### src/rtl/battle_sequencer_if.sv
// Signal bundle between the battle sequencer and its surroundings.
// Clock and reset are kept as plain ports on the sequencer itself.
//   master : drives the player controls (on_off, status, pulses, placement, target)
//   slave  : the sequencer; drives display pattern, counters, flags and state
// ship_in / disp bit index = col*7 + row.
interface battle_sequencer_if;
    logic        on_off;
    logic        status;
    logic        save_pulse;
    logic        attack_pulse;
    logic [34:0] ship_in;
    logic [2:0]  columns_attack;
    logic [2:0]  rows_attack;
    logic [34:0] disp;
    logic [5:0]  shots_left;
    logic [5:0]  hits_left;
    logic        last_hit;
    logic        game_over;
    logic        win;
    logic [2:0]  state;

    modport master (
        output on_off, status, save_pulse, attack_pulse, ship_in, columns_attack, rows_attack,
        input  disp, shots_left, hits_left, last_hit, game_over, win, state
    );

    modport slave (
        input  on_off, status, save_pulse, attack_pulse, ship_in, columns_attack, rows_attack,
        output disp, shots_left, hits_left, last_hit, game_over, win, state
    );
endinterface

### src/rtl/battle_sequencer.sv
// Battleship game sequencer: ship placement, shot handling, result flash and end of game.
// Ports:
//   clock : system clock (381 Hz divided clock)
//   reset : asynchronous active-low reset
//   bus   : battle_sequencer_if.slave (controls in; disp, shots_left, hits_left,
//           last_hit, game_over, win, state out)
// Parameters: MAX_SHOTS (shots per game), FLASH_CYCLES (result dwell), BLINK_DIV
// (half-period of the miss-cell blink).
// Configuration macro: SHOT_LIMIT_EN -- when defined, running out of shots ends the game;
// when undefined, shots_left stays at MAX_SHOTS and only sinking every ship ends it.
module battle_sequencer #(
    parameter int unsigned MAX_SHOTS    = 15,
    parameter int unsigned FLASH_CYCLES = 381,
    parameter int unsigned BLINK_DIV    = 190
) (
    input logic            clock,
    input logic            reset,
    battle_sequencer_if.slave bus
);

    localparam int unsigned FlashW = $clog2(FLASH_CYCLES + 1);
    localparam int unsigned BlinkW = $clog2(BLINK_DIV + 1);
    localparam logic [FlashW-1:0] FlashLoad = FlashW'(FLASH_CYCLES - 1);
    localparam logic [BlinkW-1:0] BlinkLast = BlinkW'(BLINK_DIV - 1);
    localparam logic [5:0]        ShotsInit = 6'(MAX_SHOTS);

    typedef enum logic [2:0] {
        StOff    = 3'd0,
        StPlace  = 3'd1,
        StArmed  = 3'd2,
        StAttack = 3'd3,
        StResult = 3'd4,
        StDone   = 3'd5
    } state_e;

    state_e            state_q;
    logic [34:0]       ship_q;
    logic [34:0]       shot_q;
    logic [5:0]        shots_q;
    logic [5:0]        hits_q;
    logic              last_hit_q;
    logic              game_over_q;
    logic              win_q;
    logic [5:0]        tgt_q;
    logic [FlashW-1:0] flash_q;
    logic [BlinkW-1:0] blink_cnt_q;
    logic              blink_q;

    logic [5:0]        tgt_idx;
    logic              tgt_valid;
    logic              tgt_fresh;
    logic [5:0]        ship_pop;
    logic [34:0]       disp_c;

    // Max 7*7+7 = 56, fits in 6 bits; out-of-range targets are gated by tgt_valid.
    assign tgt_idx   = 6'(bus.columns_attack) * 6'd7 + 6'(bus.rows_attack);
    assign tgt_valid = (bus.columns_attack < 3'd5) && (bus.rows_attack < 3'd7);
    assign tgt_fresh = tgt_valid && !shot_q[tgt_idx];

    always_comb begin
        ship_pop = '0;
        for (int i = 0; i < 35; i++) begin
            ship_pop = ship_pop + 6'(bus.ship_in[i]);
        end
    end

    always_comb begin
        disp_c = '0;
        unique case (state_q)
            StOff:    disp_c = '0;
            StPlace:  disp_c = bus.ship_in;
            StArmed:  disp_c = ship_q;
            StAttack,
            StDone:   disp_c = (shot_q & ship_q) | (shot_q & ~ship_q & {35{blink_q}});
            StResult: begin
                // Only the target cell: steady on a hit, blinking on a miss.
                for (int i = 0; i < 35; i++) begin
                    disp_c[i] = (tgt_q == 6'(i)) && (last_hit_q || blink_q);
                end
            end
            default:  disp_c = '0;
        endcase
    end

    assign bus.disp       = disp_c;
    assign bus.shots_left = shots_q;
    assign bus.hits_left  = hits_q;
    assign bus.last_hit   = last_hit_q;
    assign bus.game_over  = game_over_q;
    assign bus.win        = win_q;
    assign bus.state      = state_q;

    always_ff @(posedge clock or negedge reset) begin
        if (!reset) begin
            state_q     <= StOff;
            ship_q      <= '0;
            shot_q      <= '0;
            shots_q     <= '0;
            hits_q      <= '0;
            last_hit_q  <= 1'b0;
            game_over_q <= 1'b0;
            win_q       <= 1'b0;
            tgt_q       <= '0;
            flash_q     <= '0;
            blink_cnt_q <= '0;
            blink_q     <= 1'b0;
        end else if (!bus.on_off) begin
            state_q     <= StOff;
            ship_q      <= '0;
            shot_q      <= '0;
            shots_q     <= '0;
            hits_q      <= '0;
            last_hit_q  <= 1'b0;
            game_over_q <= 1'b0;
            win_q       <= 1'b0;
            tgt_q       <= '0;
            flash_q     <= '0;
            blink_cnt_q <= '0;
            blink_q     <= 1'b0;
        end else begin
            if (blink_cnt_q == BlinkLast) begin
                blink_cnt_q <= '0;
                blink_q     <= ~blink_q;
            end else begin
                blink_cnt_q <= blink_cnt_q + 1'b1;
            end

            unique case (state_q)
                StOff: begin
                    state_q <= StPlace;
                end
                StPlace: begin
                    // An empty fleet would end the game instantly, so it is refused.
                    if (bus.save_pulse && (bus.ship_in != '0)) begin
                        ship_q  <= bus.ship_in;
                        hits_q  <= ship_pop;
                        shots_q <= ShotsInit;
                        state_q <= StArmed;
                    end
                end
                StArmed: begin
                    if (bus.status) begin
                        state_q <= StAttack;
                    end
                end
                StAttack: begin
                    if (bus.attack_pulse && tgt_fresh) begin
                        shot_q[tgt_idx] <= 1'b1;
                        tgt_q           <= tgt_idx;
                        last_hit_q      <= ship_q[tgt_idx];
                        if (ship_q[tgt_idx] && (hits_q != '0)) begin
                            hits_q <= hits_q - 6'd1;
                        end
`ifdef SHOT_LIMIT_EN
                        if (shots_q != '0) begin
                            shots_q <= shots_q - 6'd1;
                        end
`endif
                        flash_q <= FlashLoad;
                        state_q <= StResult;
                    end
                end
                StResult: begin
                    if (flash_q == '0) begin
                        if (hits_q == '0) begin
                            state_q     <= StDone;
                            game_over_q <= 1'b1;
                            win_q       <= 1'b1;
                        end
`ifdef SHOT_LIMIT_EN
                        else if (shots_q == '0) begin
                            state_q     <= StDone;
                            game_over_q <= 1'b1;
                            win_q       <= 1'b0;
                        end
`endif
                        else begin
                            state_q <= StAttack;
                        end
                    end else begin
                        flash_q <= flash_q - 1'b1;
                    end
                end
                StDone: begin
                    if (bus.save_pulse) begin
                        shot_q      <= '0;
                        last_hit_q  <= 1'b0;
                        game_over_q <= 1'b0;
                        win_q       <= 1'b0;
                        state_q     <= StPlace;
                    end
                end
                default: begin
                    state_q <= StOff;
                end
            endcase
        end
    end

endmodule

### src/flat_wrapper.sv
// flat-port wrapper written by rule: the top's interface ports become plain ports
module battle_sequencer_flat 
#(
    parameter int unsigned MAX_SHOTS    = 15,
    parameter int unsigned FLASH_CYCLES = 381,
    parameter int unsigned BLINK_DIV    = 190
)
  (clock, reset, bus_on_off, bus_status, bus_save_pulse, bus_attack_pulse, bus_ship_in, bus_columns_attack, bus_rows_attack, bus_disp, bus_shots_left, bus_hits_left, bus_last_hit, bus_game_over, bus_win, bus_state);
  battle_sequencer_if bus_i ();
  input logic clock;
  input logic reset;
  input wire logic [$bits(bus_i.on_off)-1:0] bus_on_off;
  input wire logic [$bits(bus_i.status)-1:0] bus_status;
  input wire logic [$bits(bus_i.save_pulse)-1:0] bus_save_pulse;
  input wire logic [$bits(bus_i.attack_pulse)-1:0] bus_attack_pulse;
  input wire logic [$bits(bus_i.ship_in)-1:0] bus_ship_in;
  input wire logic [$bits(bus_i.columns_attack)-1:0] bus_columns_attack;
  input wire logic [$bits(bus_i.rows_attack)-1:0] bus_rows_attack;
  output wire logic [$bits(bus_i.disp)-1:0] bus_disp;
  output wire logic [$bits(bus_i.shots_left)-1:0] bus_shots_left;
  output wire logic [$bits(bus_i.hits_left)-1:0] bus_hits_left;
  output wire logic [$bits(bus_i.last_hit)-1:0] bus_last_hit;
  output wire logic [$bits(bus_i.game_over)-1:0] bus_game_over;
  output wire logic [$bits(bus_i.win)-1:0] bus_win;
  output wire logic [$bits(bus_i.state)-1:0] bus_state;
  assign bus_i.on_off = bus_on_off;
  assign bus_i.status = bus_status;
  assign bus_i.save_pulse = bus_save_pulse;
  assign bus_i.attack_pulse = bus_attack_pulse;
  assign bus_i.ship_in = bus_ship_in;
  assign bus_i.columns_attack = bus_columns_attack;
  assign bus_i.rows_attack = bus_rows_attack;
  assign bus_disp = bus_i.disp;
  assign bus_shots_left = bus_i.shots_left;
  assign bus_hits_left = bus_i.hits_left;
  assign bus_last_hit = bus_i.last_hit;
  assign bus_game_over = bus_i.game_over;
  assign bus_win = bus_i.win;
  assign bus_state = bus_i.state;
  battle_sequencer #(.MAX_SHOTS(MAX_SHOTS), .FLASH_CYCLES(FLASH_CYCLES), .BLINK_DIV(BLINK_DIV)) u_core (.clock(clock), .reset(reset), .bus(bus_i));
endmodule
### config.mk
export PLATFORM = ihp-sg13g2
export DESIGN_NAME = battle_sequencer_flat
export DESIGN_NICKNAME = d
export VERILOG_FILES = /design/src/rtl/battle_sequencer_if.sv /design/src/rtl/battle_sequencer.sv /design/src/flat_wrapper.sv
export SDC_FILE = /design/constraint.sdc
export NUM_CORES = 1
export LEC_CHECK = 0
export ABC_AREA = 1
export BUFFER_PORTS_ARGS = -buffer_cell sg13g2_buf_1
export CORE_MARGIN = 24
export CORE_UTILIZATION = 45
export DETAILED_ROUTE_END_ITERATION = 8
export PLACE_DENSITY = 0.72
export SLEW_MARGIN = 20
export SYNTH_ARGS = -nofsm -noshare
export SYNTH_HDL_FRONTEND = slang
export SYNTH_SLANG_ARGS = --single-unit
### constraint.sdc
create_clock -name clock -period 2.5 [get_ports clock]
set_input_delay 0 -clock clock [delete_from_list [all_inputs] [get_ports clock]]
set_output_delay 0 -clock clock [all_outputs]
set_load 0.02 [all_outputs]
# Word level (Yosys, flattened, before mapping)

Index checks and enable logic that the tools add are counted.

Flip-flop bits (word level): 111
Bits of input ports: 47
Output and inout bits: 53
Word-level logic and storage cells: 224

Add/subtract/negate cells: 38
$mul: 1
Magnitude comparators: 4
Equal/unequal tests: 57
Mux-type cells: 49
Bitwise operators: 7
Reductions and logical operators: 57

Operator list:

| cell                 | count |
|---|---|
| $mux W35             | 6 |
| $add A6 B1 Y6        | 33 |
| $pmux W35 S4         | 1 |
| $and A35 B35 Y35     | 3 |
| $eq A6 B5 Y1 const B | 16 |
| $or A35 B35 Y35      | 2 |
| $pmux W35 S2         | 1 |
| $mux W6              | 10 |
| $eq A6 B4 Y1 const B | 8 |
| $logic_and A1 B1 Y1  | 41 |
| $not A35 Y35         | 1 |
| $reduce_bool A35 Y1  | 1 |
| $mux W9              | 3 |
| $eq A6 B3 Y1 const B | 4 |
| $mux W3              | 7 |
| $eq A6 B6 Y1 const B | 3 |
| $pmux W3 S6          | 1 |
| $pmux W9 S2          | 1 |
| $mux W8              | 2 |
| $ne A3 B2 Y1 const B | 5 |
| $bmux W1 S6          | 2 |
| $eq A6 B2 Y1 const B | 2 |
| $logic_not A6 Y1     | 2 |
| $ne A3 B1 Y1 const B | 4 |
| 31 further kinds     | 54 |

# Logic depth before layout (Yosys ltp)

Gate-level depths: netlist of the first run.

Word-level depth: 37
Depth in mapped cells: 36

# Worst setup path before layout of the first run

OpenSTA, ideal clock, no wires.

Path type: input port to flip-flop
From: in bus_ship_in[2]
To: reg u_core.hits_q[4] (netlist: u_core.bus.hits_left[4])
Setup time: 0.118 ns
Arrival: 2.021 ns
Required time: 2.382 ns
Path slack: 0.361 ns
Cell stages on the path: 27
Cell sequence: buf_8 -> nand3_1 -> nand3_1 -> nand3_1 -> a21oi_2 -> inv_1 -> nand2_2 -> inv_1 -> a21oi_1 -> xnor2_1 -> xnor2_1 -> xor2_1 -> inv_1 -> nand2_1 -> nand2_1 -> inv_1 -> nand2_2 -> nand3_1 -> inv_1 -> o21ai_1 -> nor2b_2 -> nand2_2 -> nand2_2 -> nand2b_2 -> nand2_2 -> nor2b_2 -> nor2b_2

Cells in the longest elaborated chain, start to end: 36
Elaborated cells between the ends (all ways): 40
Classes of those cells: add/sub (33); eq/ne (1); mux (3); reduce/logical (3)

Ends and longest elaborated chain:

| element                     | RTL line                | RTL |
|---|---|---|
| start: declaration          | flat_wrapper.sv:16      | `input wire logic [$bits(bus_i.ship_in)-1:0] bus_ship_in;` |
| $add A6 B1 Y6 (33 in a row) | battle_sequencer.sv:63  | `ship_pop = ship_pop + 6'(bus.ship_in[i]);` |
| $mux W6                     | battle_sequencer.sv:134 | `if (bus.save_pulse && (bus.ship_in != '0)) begin` |
| $pmux W6 S2                 | battle_sequencer.sv:128 | `unique case (state_q)` |
| $mux W6                     | battle_sequencer.sv:107 | `end else if (!bus.on_off) begin` |
| end signal: assignment      | battle_sequencer.sv:136 | `hits_q <= ship_pop;` |
| end signal: assignment      | battle_sequencer.sv:152 | `hits_q <= hits_q - 6'd1;` |
| end: declaration            | battle_sequencer.sv:40  | `logic [5:0] hits_q;` |

Parallel ways exist; a longest one is shown, timed or not. The select of a mux whose other input is x is not followed.
A chain may end at the register's enable or synchronous reset.

# Final worst setup path of the first run

From: in bus_ship_in[31]
To: reg u_core.hits_q[4] (netlist: u_core.bus.hits_left[4])

Cells in the longest elaborated chain, start to end: 7
Elaborated cells between the ends (all ways): 11
Classes of those cells: add/sub (4); eq/ne (1); mux (3); reduce/logical (3)

Ends and longest elaborated chain:

| element                    | RTL line |
|---|---|
| $add A6 B1 Y6 (4 in a row) | battle_sequencer.sv:63 |
| $mux W6                    | battle_sequencer.sv:134 |
| $pmux W6 S2                | battle_sequencer.sv:128 |
| $mux W6                    | battle_sequencer.sv:107 |

Parallel ways exist; a longest one is shown, timed or not. The select of a mux whose other input is x is not followed.

==> results of run 1 <==
## per-stage QoR
step / utilization (%) / setup WS (ns)
floorplan: - / 0.361
global placement: 49.5 / 0.0269
detailed placement: 49.5 / -0.110
CTS: 53.9 / 0.0147
global route: 54.4 / -0.0843
finish: 54.4 / 0.0974
## registers in the layout, summed over array words and instances (netlist names)
signal / count
u_core.bus.last_hit: 1
u_core.tgt_q: 6
u_core.bus.game_over: 1
u_core.ship_q: 35
u_core.blink_cnt_q: 8
u_core.blink_q: 1
u_core.flash_q: 9
u_core.bus.shots_left: 1
u_core.bus.hits_left: 6
u_core.bus.state: 3
u_core.shot_q: 35
## per-layer routing
| metal | vias to the layer above | share of wire (%) | track usage, % |
|---|---|---|---|
| Metal1 | 4368 | - | - |
| Metal3 | 420 | 44 | 15.4 |
| Metal4 | 7 | 7.3 | 0.112 |
| Metal5 | - | 0.079 | 0 |
| Metal2 | 4004 | 49 | 24.6 |
## cells in the mapped netlist, types with 4 or more instances
library cell,instances
buf_2,5
dfrbpq_1,106
nand3b_1,4
nand3_1,97
inv_1,179
nor3_1,21
nor2_1,104
buf_4,5
nand2b_1,18
nor2b_1,13
a22oi_1,91
a21o_1,4
xnor2_1,26
nand2_2,13
buf_1,53
xor2_1,7
o21ai_1,92
a21oi_1,81
nand4_1,18
and2_1,8
nand2_1,196
nor4_1,5
## worst paths after layout
path | startpoint | end | slack [ns]
worst max-delay path | bus_ship_in[31] | u_core.bus.hits_left[4] | 0.1
worst min-delay path | bus_ship_in[1] | u_core.ship_q[1] | 0.02
worst max register to register | u_core.flash_q[0] | u_core.bus.state[2] | 0.52
worst min register to register | u_core.blink_cnt_q[0] | u_core.blink_cnt_q[0] | 0.28
max in group asynchronous | reset | u_core.shot_q[19] | 1.68
min in group asynchronous | reset | u_core.tgt_q[5] | 0.03
## cell families after synthesis
family                 synth area share, %
buffers and inverters                 10.9
flip-flops                            36.8
multiplexers                         0.257
AO/OA/AOI/OAI                         19.1
XOR/XNOR                              3.40
other                               0.0515
AND/OR/NAND/NOR                       29.4
## critical path: cells and delay by family
| kind | cells | cell delay, ns |
|---|---|---|
| AND/OR/NAND/NOR | 18 | 1.30 |
| AO/OA/AOI/OAI | 1 | 0.16 |
| XOR/XNOR | 1 | 0.18 |
| buffers and inverters | 6 | 0.96 |
## report_power, final
part | internal (uW) | switching [uW] | total, uW
Combinational | 774 | 1370 | 2150
Sequential | 2560 | 121 | 2680
Clock | 966 | 514 | 1480
Total | 4300 | 2010 | 6310
## cell usage in the layout (no fill, tap or decap), drive strengths merged, types with 5 or more instances in the layout
| cell type | instances |
|---|---|
| a21oi | 84 |
| a22oi | 91 |
| and2 | 8 |
| buf | 243 |
| dfrbpq | 106 |
| dlygate4sd2 | 5 |
| dlygate4sd3 | 29 |
| inv | 187 |
| nand2 | 209 |
| nand2b | 20 |
| nand3 | 97 |
| nand4 | 18 |
| nor2 | 106 |
| nor2b | 16 |
| nor3 | 21 |
| nor4 | 5 |
| o21ai | 92 |
| xnor2 | 26 |
| xor2 | 7 |
## timing repair
item / in CTS / in global routing
setup buffers: 0 / 22
resized for setup: 0 / 17
hold buffers: 34 / 0
endpoints found under the setup margin: 0 / 10
endpoints found under the hold margin: 35 / 0
## layout make-up
cell class / instances / area, sq um
tie cells: 2 / 14.5
clock inverters: 6 / 32.7
flip-flops and latches: 106 / 5190
clock buffers: 17 / 749
inverters: 181 / 989
fillers: 1787 / 14000
repair buffers: 260 / 2330
multi-input cells: 814 / 7410
==> impl_metrics.env, run 1 <==
export IMPL_status="finished with violations"
export IMPL_violations="max-fanout violations"
export IMPL_hpwl_um=30400
export IMPL_start_kind="primary input"
export IMPL_drc=0
export IMPL_place_area_sq_mm=0.0152
export IMPL_root_buffer="buf_8"
export IMPL_drive_gt1_share_pct=5.92
export IMPL_crit_type="primary input to flip-flop"
export IMPL_dr_wl_metal4_um=2760
export IMPL_rsz0062_at_grt="yes"
export IMPL_p_leak_uw=0.954
export IMPL_cts_tree="built"
export IMPL_synth_largest_area_cell="dfrbpq_1"
export IMPL_start_util_pct=45.9
export IMPL_hold_viol=0
export IMPL_grt_pass1_vias=8278
export IMPL_worstSkewPairLatency_ns=0.30
export IMPL_setup_tns_ns=0
export IMPL_power_density_mw_per_mm2=377
export IMPL_stdcell_count=1386
export IMPL_coreArea_sq_mm=0.0307
export IMPL_ys_ff_latch=106
export IMPL_clock_sinks=106
export IMPL_syn_avg_cell_area_sq_um=12.1
export IMPL_stdcell_area_sq_mm=0.0167
export IMPL_endpoint_kind="flip-flop"
export IMPL_power_uw=6310
export IMPL_cpPeakStageDelay_ns=0.36
export IMPL_dieArea_sq_mm=0.0506
export IMPL_clk_pin_slew_ns=0.03
export IMPL_area_growth_synth_to_final_pct=18.6
export IMPL_antenna_found_initial=0
export IMPL_port_buffers=97
export IMPL_ys_seq_area_share_pct=36.8
export IMPL_peakVddDrop_v=0.0144
export IMPL_antenna_left=0
export IMPL_drtPass1Iterations=5
export IMPL_maxClockFrequency_mhz=416
export IMPL_maxCapViolCount=0
export IMPL_fanout_violations=1
export IMPL_worstMarginPinSlew_ns=0.414
export IMPL_maxSlewViolCount=0
export IMPL_synth_ff_type="dfrbpq_1"
export IMPL_cp_max_fo=4
export IMPL_wl_per_cell_um=27.4
export IMPL_hold_path_class="primary input to flip-flop"
export IMPL_arrival_ns=2.59
export IMPL_final_setup_skew_ns=0.00447
export IMPL_setup_viol=0
export IMPL_route_metal3_wl_um=16700
export IMPL_die_x_um=225
export IMPL_ys_warn_count=1
export IMPL_grt_usage_pct=9.79
export IMPL_synth_area_top_cells="dfrbpq_1 37%, nand2_1 10%, a22oi_1 7.0%"
export IMPL_viasPerCell=6.35
export IMPL_r2r_cells=19
export IMPL_crit_path_top_delay_cell="dlygate4sd3_1"
export IMPL_placementRows=46
export IMPL_grt_pass1_wl_um=57200
export IMPL_htreeDepth=4
export IMPL_syn_area_sq_mm=0.0141
export IMPL_ios=100
export IMPL_die_h_um=225
export IMPL_dr_total_vias=8799
export IMPL_timing_slew_headroom_pct=83.5
export IMPL_cts_made_buffers=17
export IMPL_post_route_period_util_pct=96.1
export IMPL_overflow=0
export IMPL_nWellTaps=0
export IMPL_critPathRequiredTime_ns=2.69
export IMPL_gp_congestion=0.536
export IMPL_period_needed_ns=2.40
export IMPL_synth_top_cell_area_share_pct=36.8
export IMPL_placedCellCount=1314
export IMPL_routed_wl_um=37900
export IMPL_antenna_cells=0
export IMPL_grt_max_degree=17
export IMPL_yosysUniqueCellTypes=32
export IMPL_drt_metal2_wl_um=18400
export IMPL_min_delay_path_depth=4
export IMPL_drtIter0Drc=761
export IMPL_clock_path_buffers=2
export IMPL_nets=1429
export IMPL_netlist_instances=1167
export IMPL_holdWs_ns=0.0223
Power figures use the tool's default switching activity.
==> run 2: changes to the inputs <==
ABC_AREA = unset   (was 1)
ABC_CLOCK_PERIOD_IN_PS = 3100   (was unset)
PLACE_DENSITY = 0.71   (was 0.72)
clock period = 3.1 ns   (was 2.5 ns; I/O delays follow)
==> impl_metrics.env, run 2 <==
export IMPL_status="finished with violations"
export IMPL_violations="max-fanout violations"
export IMPL_clock_path_buffers=2
export IMPL_worstSkewPairLatency_ns=0.30
export IMPL_cpPeakStageDelay_ns=0.36
export IMPL_final_setup_skew_ns=0.00262
export IMPL_area_growth_synth_to_final_pct=10.6
export IMPL_cp_max_fo=6
export IMPL_ys_ff_latch=106
export IMPL_port_buffers=97
export IMPL_htreeDepth=4
export IMPL_arrival_ns=2.96
export IMPL_placementRows=47
export IMPL_maxClockFrequency_mhz=359
export IMPL_startpoint="bus_ship_in[28]"
export IMPL_antenna_left=0
export IMPL_timing_slew_headroom_pct=72.8
export IMPL_ys_seq_area_share_pct=34.4
export IMPL_setup_ws_ns=0.316
export IMPL_overflow=0
export IMPL_clock_sinks=106
export IMPL_nWellTaps=0
export IMPL_syn_area_sq_mm=0.0151
export IMPL_nets=1329
export IMPL_drtPass1Iterations=5
export IMPL_synth_comb_area_leader="simple AND/OR/NAND/NOR gates"
export IMPL_cts_tree="built"
export IMPL_p_leak_uw=1.06
export IMPL_period_needed_ns=2.78
export IMPL_root_buffer="buf_8"
export IMPL_nFillCells=1951
export IMPL_crit_path_top_delay_cell="dlygate4sd3_1"
export IMPL_hold_path_class="primary input to flip-flop"
export IMPL_post_synth_top_count_cell="nor2_1"
export IMPL_dp_worst_setup_slack_ns=0.251
export IMPL_ios=100
export IMPL_maxSlewViolCount=0
export IMPL_final_common_cell="buf_1"
export IMPL_coreArea_sq_mm=0.0325
export IMPL_crit_type="primary input to flip-flop"
export IMPL_routed_wl_um=37500
export IMPL_rsz0062_at_grt="no"
export IMPL_reg2reg_from="u_core.shot_q[30]"
export IMPL_worstMarginPinSlew_ns=0.682
export IMPL_worst_hold_startpoint="bus_on_off"
export IMPL_dieArea_sq_mm=0.0535
export IMPL_synth_top_cell_area_share_pct=34.4
export IMPL_synth_ff_type="dfrbpq_1"
export IMPL_synth_largest_area_cell="dfrbpq_1"
export IMPL_grt_pass1_vias=8254
export IMPL_synth_common_cells="134 x nor2_1, 132 x o21ai_1, 121 x nand2_1"
export IMPL_ys_warn_count=1
export IMPL_grt_usage_pct=9.08
export IMPL_reg_top3="u_core.ship_q (35), u_core.shot_q (35), u_core.flash_q (9)"
export IMPL_endpoint_kind="flip-flop"
export IMPL_peakVddDrop_v=0.00843
export IMPL_syn_avg_cell_area_sq_um=13.2
export IMPL_synthXorXnorAreaFrac_pct=7.40
export IMPL_drc=0
export IMPL_final_cell_mix="197 x buf_1, 134 x nor2_1, 132 x o21ai_1"
export IMPL_setup_viol=0
export IMPL_wl_per_cell_um=29.2
export IMPL_grt_max_degree=17
export IMPL_setup_tns_ns=0
export IMPL_die_h_um=231
export IMPL_path_buf_inv=3
export IMPL_grt_pass1_wl_um=57100
export IMPL_cpMostUsedCell="xnor2_1"
export IMPL_synth_compound_area_share_pct=22.8
export IMPL_synth_area_top_cells="dfrbpq_1 34%, o21ai_1 7.9%, a21oi_1 7.0%"
export IMPL_cts_made_buffers=17
export IMPL_hold_viol=0
export IMPL_maxCapViolCount=0
export IMPL_synth_simple_area_share_pct=26.3
export IMPL_synthMuxAreaShare_pct=0.721
export IMPL_start_util_pct=46.5
export IMPL_drtIter0Drc=642
export IMPL_post_route_period_util_pct=89.8
export IMPL_hpwl_um=30600
export IMPL_stdcell_count=1286
export IMPL_start_kind="primary input"
export IMPL_dr_total_vias=8606
export IMPL_clk_pin_slew_ns=0.03
export IMPL_viasPerCell=6.69
export IMPL_critPathRequiredTime_ns=3.27
export IMPL_power_uw=5460
export IMPL_gp_congestion=0.545
export IMPL_crit_chain="dlygate4sd3_1, buf_1, xnor2_1, xnor2_1, a21o_1, and4_1, xor2_1, xnor2_1, xnor2_1, xnor2_1, buf_1, nor3_1, nor4_2, a21oi_1, o21ai_1, xnor2_1, o21ai_1"
export IMPL_fanout_violations=1
export IMPL_die_x_um=231
export IMPL_placedCellCount=1233
export IMPL_antenna_cells=0
export IMPL_critPathTopFamily="XOR/XNOR gates"
export IMPL_drive_gt1_share_pct=2.18
export IMPL_yosysUniqueCellTypes=35
export IMPL_antenna_found_initial=0
export IMPL_netlist_instances=1145
export IMPL_power_density_mw_per_mm2=327
==> run 2: metrics by stage <==
step,instance area [sq um],hold WS [ns],util [%]
final,16700,0.0136,51.4
after CTS,16700,0.00102,51.4
after global placement,15500,0.207,47.6
after floorplan,15100,0.0970,-
after detailed placement,15500,0.213,47.6
after global routing,16700,0.0156,51.4
==> run 2: cells by family after synthesis <==
| family | after synthesis |
|---|---|
| and+or+nand+nor | 472 |
| AOI/OAI and AO/OA | 344 |
| buffers and inverters | 139 |
| DFF | 106 |
| xor gates and xnor gates | 77 |
| muxes | 6 |
| other | 1 |
==> run 2: layout make-up <==
type                            instances  area [sq um]  share of cell area, %
Clock buffer                           17           749                   4.48
Multi-Input combinational cell        899          8640                   51.7
Clock inverter                          6          32.7                  0.195
Sequential cell                       106          5190                   31.1
Timing Repair Buffer                  230          1940                   11.6
Tie cell                                2          14.5                 0.0869
Inverter                               26           142                  0.847
==> run 2: worst min-delay path, cell delays in order <==
cell     delay (ns)
buf_1          0.11
nand2_1        0.12
nor2_1         0.06
==> run 2: worst paths after layout <==
path	end	slack, ns	depth (start not counted)
worst max-delay path	u_core.bus.hits_left[3]	0.32	17
worst min-delay path	u_core.shot_q[5]	0.01	3
worst max register to register	u_core.shot_q[24]	1.19	11
worst min register to register	u_core.bus.hits_left[2]	0.30	2
max in group asynchronous	u_core.ship_q[26]	2.30	4
min in group asynchronous	u_core.blink_cnt_q[1]	0.06	1
==> run 2: power breakdown <==
part	switching, uW	internal, uW
combinational	1300	849
sequential	90.2	2040
clock	403	779
total	1790	3670
==> run 2: routing by layer <==
metal   track usage (%)  part of all wire [%]  routed length [um]  vias to the layer above
Metal1                -                     -                   -                     4310
Metal4            0.210                   5.7                2130                        0
Metal3             14.3                    44               16400                      316
Metal2             22.7                    51               19000                     3980
Metal5                0                     0                   0                        -
==> run 2: repair_timing <==
action	in CTS	in global routing
endpoints found under the hold margin	28	0
resized for setup	0	0
setup endpoints to repair	0	2
setup buffers	0	2
hold buffers	28	0
==> run 3: changes to the inputs <==
CELL_PAD_IN_SITES_DETAIL_PLACEMENT = 1   (was unset)
CELL_PAD_IN_SITES_GLOBAL_PLACEMENT = 2   (was unset)
CORE_UTILIZATION = 41   (was 45)
PLACE_DENSITY = 0.95   (was 0.71)
==> impl_metrics.env, run 3 (synthesis gave the netlist of run 2 again) <==
export IMPL_status="finished with violations"
export IMPL_violations="max-fanout violations"
export IMPL_dieArea_sq_mm=0.0576
export IMPL_critPathRequiredTime_ns=3.27
export IMPL_port_buffers=97
export IMPL_drtIter0Drc=681
export IMPL_die_h_um=240
export IMPL_p_leak_uw=1.15
export IMPL_die_x_um=240
export IMPL_drive_gt1_share_pct=2.17
export IMPL_grt_usage_pct=9.49
export IMPL_nWellTaps=0
export IMPL_endpoint_kind="flip-flop"
export IMPL_start_kind="primary input"
export IMPL_area_growth_synth_to_final_pct=10.6
export IMPL_antenna_left=0
export IMPL_nets=1331
export IMPL_cpPeakStageDelay_ns=0.34
export IMPL_drtPass1Iterations=5
export IMPL_maxCapViolCount=0
export IMPL_hold_viol=0
export IMPL_peakVddDrop_v=0.00595
export IMPL_grt_max_degree=17
export IMPL_critPathTopFamily="simple AND/OR/NAND/NOR gates"
export IMPL_htreeDepth=4
export IMPL_fanout_violations=1
export IMPL_setup_ws_ns=0.341
export IMPL_reg_top3="u_core.ship_q (35), u_core.shot_q (35), u_core.flash_q (9)"
export IMPL_cpMostUsedCell="xnor2_1"
export IMPL_ios=100
export IMPL_maxClockFrequency_mhz=362
export IMPL_setup_viol=0
export IMPL_antenna_found_initial=0
export IMPL_gp_congestion=0.505
export IMPL_post_cts_resized=0
export IMPL_place_area_sq_mm=0.0155
export IMPL_overflow=0
export IMPL_final_setup_skew_ns=0.00637
export IMPL_path_buf_inv=2
export IMPL_clock_path_buffers=2
export IMPL_viasPerCell=6.76
export IMPL_crit_chain="dlygate4sd3_1, buf_1, xnor2_1, xnor2_1, xnor2_1, xnor2_1, xnor2_1, or2_2, mux2_1, nand3_1, and3_1, nor4_2, nand3_1, a21oi_1, nor4_1, a221oi_1"
export IMPL_dr_total_vias=8706
export IMPL_clk_pin_slew_ns=0.03
export IMPL_coreArea_sq_mm=0.0362
export IMPL_routed_wl_um=41800
export IMPL_worstSkewPairLatency_ns=0.31
export IMPL_maxSlewViolCount=0
export IMPL_placementRows=50
export IMPL_antenna_cells=0
export IMPL_hold_path_class="primary input to flip-flop"
export IMPL_drc=0
export IMPL_power_density_mw_per_mm2=331
export IMPL_arrival_ns=2.92
export IMPL_crit_type="primary input to flip-flop"
export IMPL_period_needed_ns=2.76
export IMPL_grt_pass1_wl_um=63800
export IMPL_post_route_period_util_pct=89.0
export IMPL_timing_slew_headroom_pct=73.8
export IMPL_rsz0062_at_grt="no"
export IMPL_dp_worst_setup_slack_ns=0.228
export IMPL_root_buffer="buf_8"
export IMPL_start_util_pct=41.7
export IMPL_cts_made_buffers=17
export IMPL_worstMarginPinSlew_ns=0.658
export IMPL_clock_sinks=106
export IMPL_wl_per_cell_um=32.5
export IMPL_grt_pass1_vias=8877
export IMPL_setup_tns_ns=0
export IMPL_crit_path_top_delay_cell="dlygate4sd3_1"
export IMPL_cts_tree="built"
export IMPL_final_common_cell="buf_1"
export IMPL_hpwl_um=33500
export IMPL_final_cell_mix="200 x buf_1, 134 x nor2_1, 132 x o21ai_1"
export IMPL_cp_max_fo=7
export IMPL_stdcell_area_sq_mm=0.0167
-- run 3: tightest hold or removal path: cells and delay by family --
family,cells,cell delay [ns]
simple gates,1,0.06
buf+inv,1,0.14
compound gates,1,0.07
-- run 3: layout make-up --
class	count	area [sq um]
Multi-Input combinational cell	899	8640
Timing Repair Buffer	232	1940
Fill cell	2699	19500
Inverter	26	142
Clock buffer	17	749
Tie cell	2	14.5
Clock inverter	6	32.7
Sequential cell	106	5190
-- run 3: worst paths after layout --
kind | start | to | slack (ns) | cells after the start
worst max-delay path | bus_ship_in[28] | u_core.bus.hits_left[4] | 0.34 | 16
worst max register to register | u_core.bus.state[0] | u_core.ship_q[8] | 1.01 | 9
max in group asynchronous | reset | u_core.ship_q[26] | 2.21 | 4
min in group asynchronous | reset | u_core.bus.state[0] | 0.08 | 1
worst min-delay path | bus_ship_in[15] | u_core.ship_q[15] | 0.008 | 3
worst min register to register | u_core.shot_q[30] | u_core.shot_q[30] | 0.30 | 2
-- run 3: through the flow --
step / hold slack [ns] / power (uW) / utilization, % / instances
finish: 0.00787 / 5530 / 46.2 / 1288
global route: 0.0208 / 5810 / 46.2 / 1288
CTS: 0.00396 / 5520 / 46.1 / 1284
detailed placement: 0.221 / 4290 / 42.7 / 1234
global placement: 0.214 / 4230 / 42.7 / 1234
floorplan: 0.0970 / 3760 / - / 1146
-- run 3: timing repair --
| item | 4_1_cts | 5_1_grt |
|---|---|---|
| hold buffers | 27 | 0 |
| endpoints found under the hold margin | 27 | 0 |
| setup buffers | 0 | 4 |
| endpoints found under the setup margin | 0 | 4 |
-- run 3: power by group --
part / total, uW / internal, uW / switching (uW)
clock network: 1200 / 780 / 421
registers: 2140 / 2040 / 95.1
logic: 2190 / 852 / 1340
-- run 3: metal layers --
layer | up-vias | wire length, um | part of all wire, % | track usage, %
Metal5 | - | 9 | 0.022 | 0
Metal4 | 3 | 1520 | 3.6 | 0.105
Metal3 | 243 | 17900 | 43 | 14.3
Metal2 | 4138 | 22400 | 54 | 24.7
Metal1 | 4322 | - | - | -
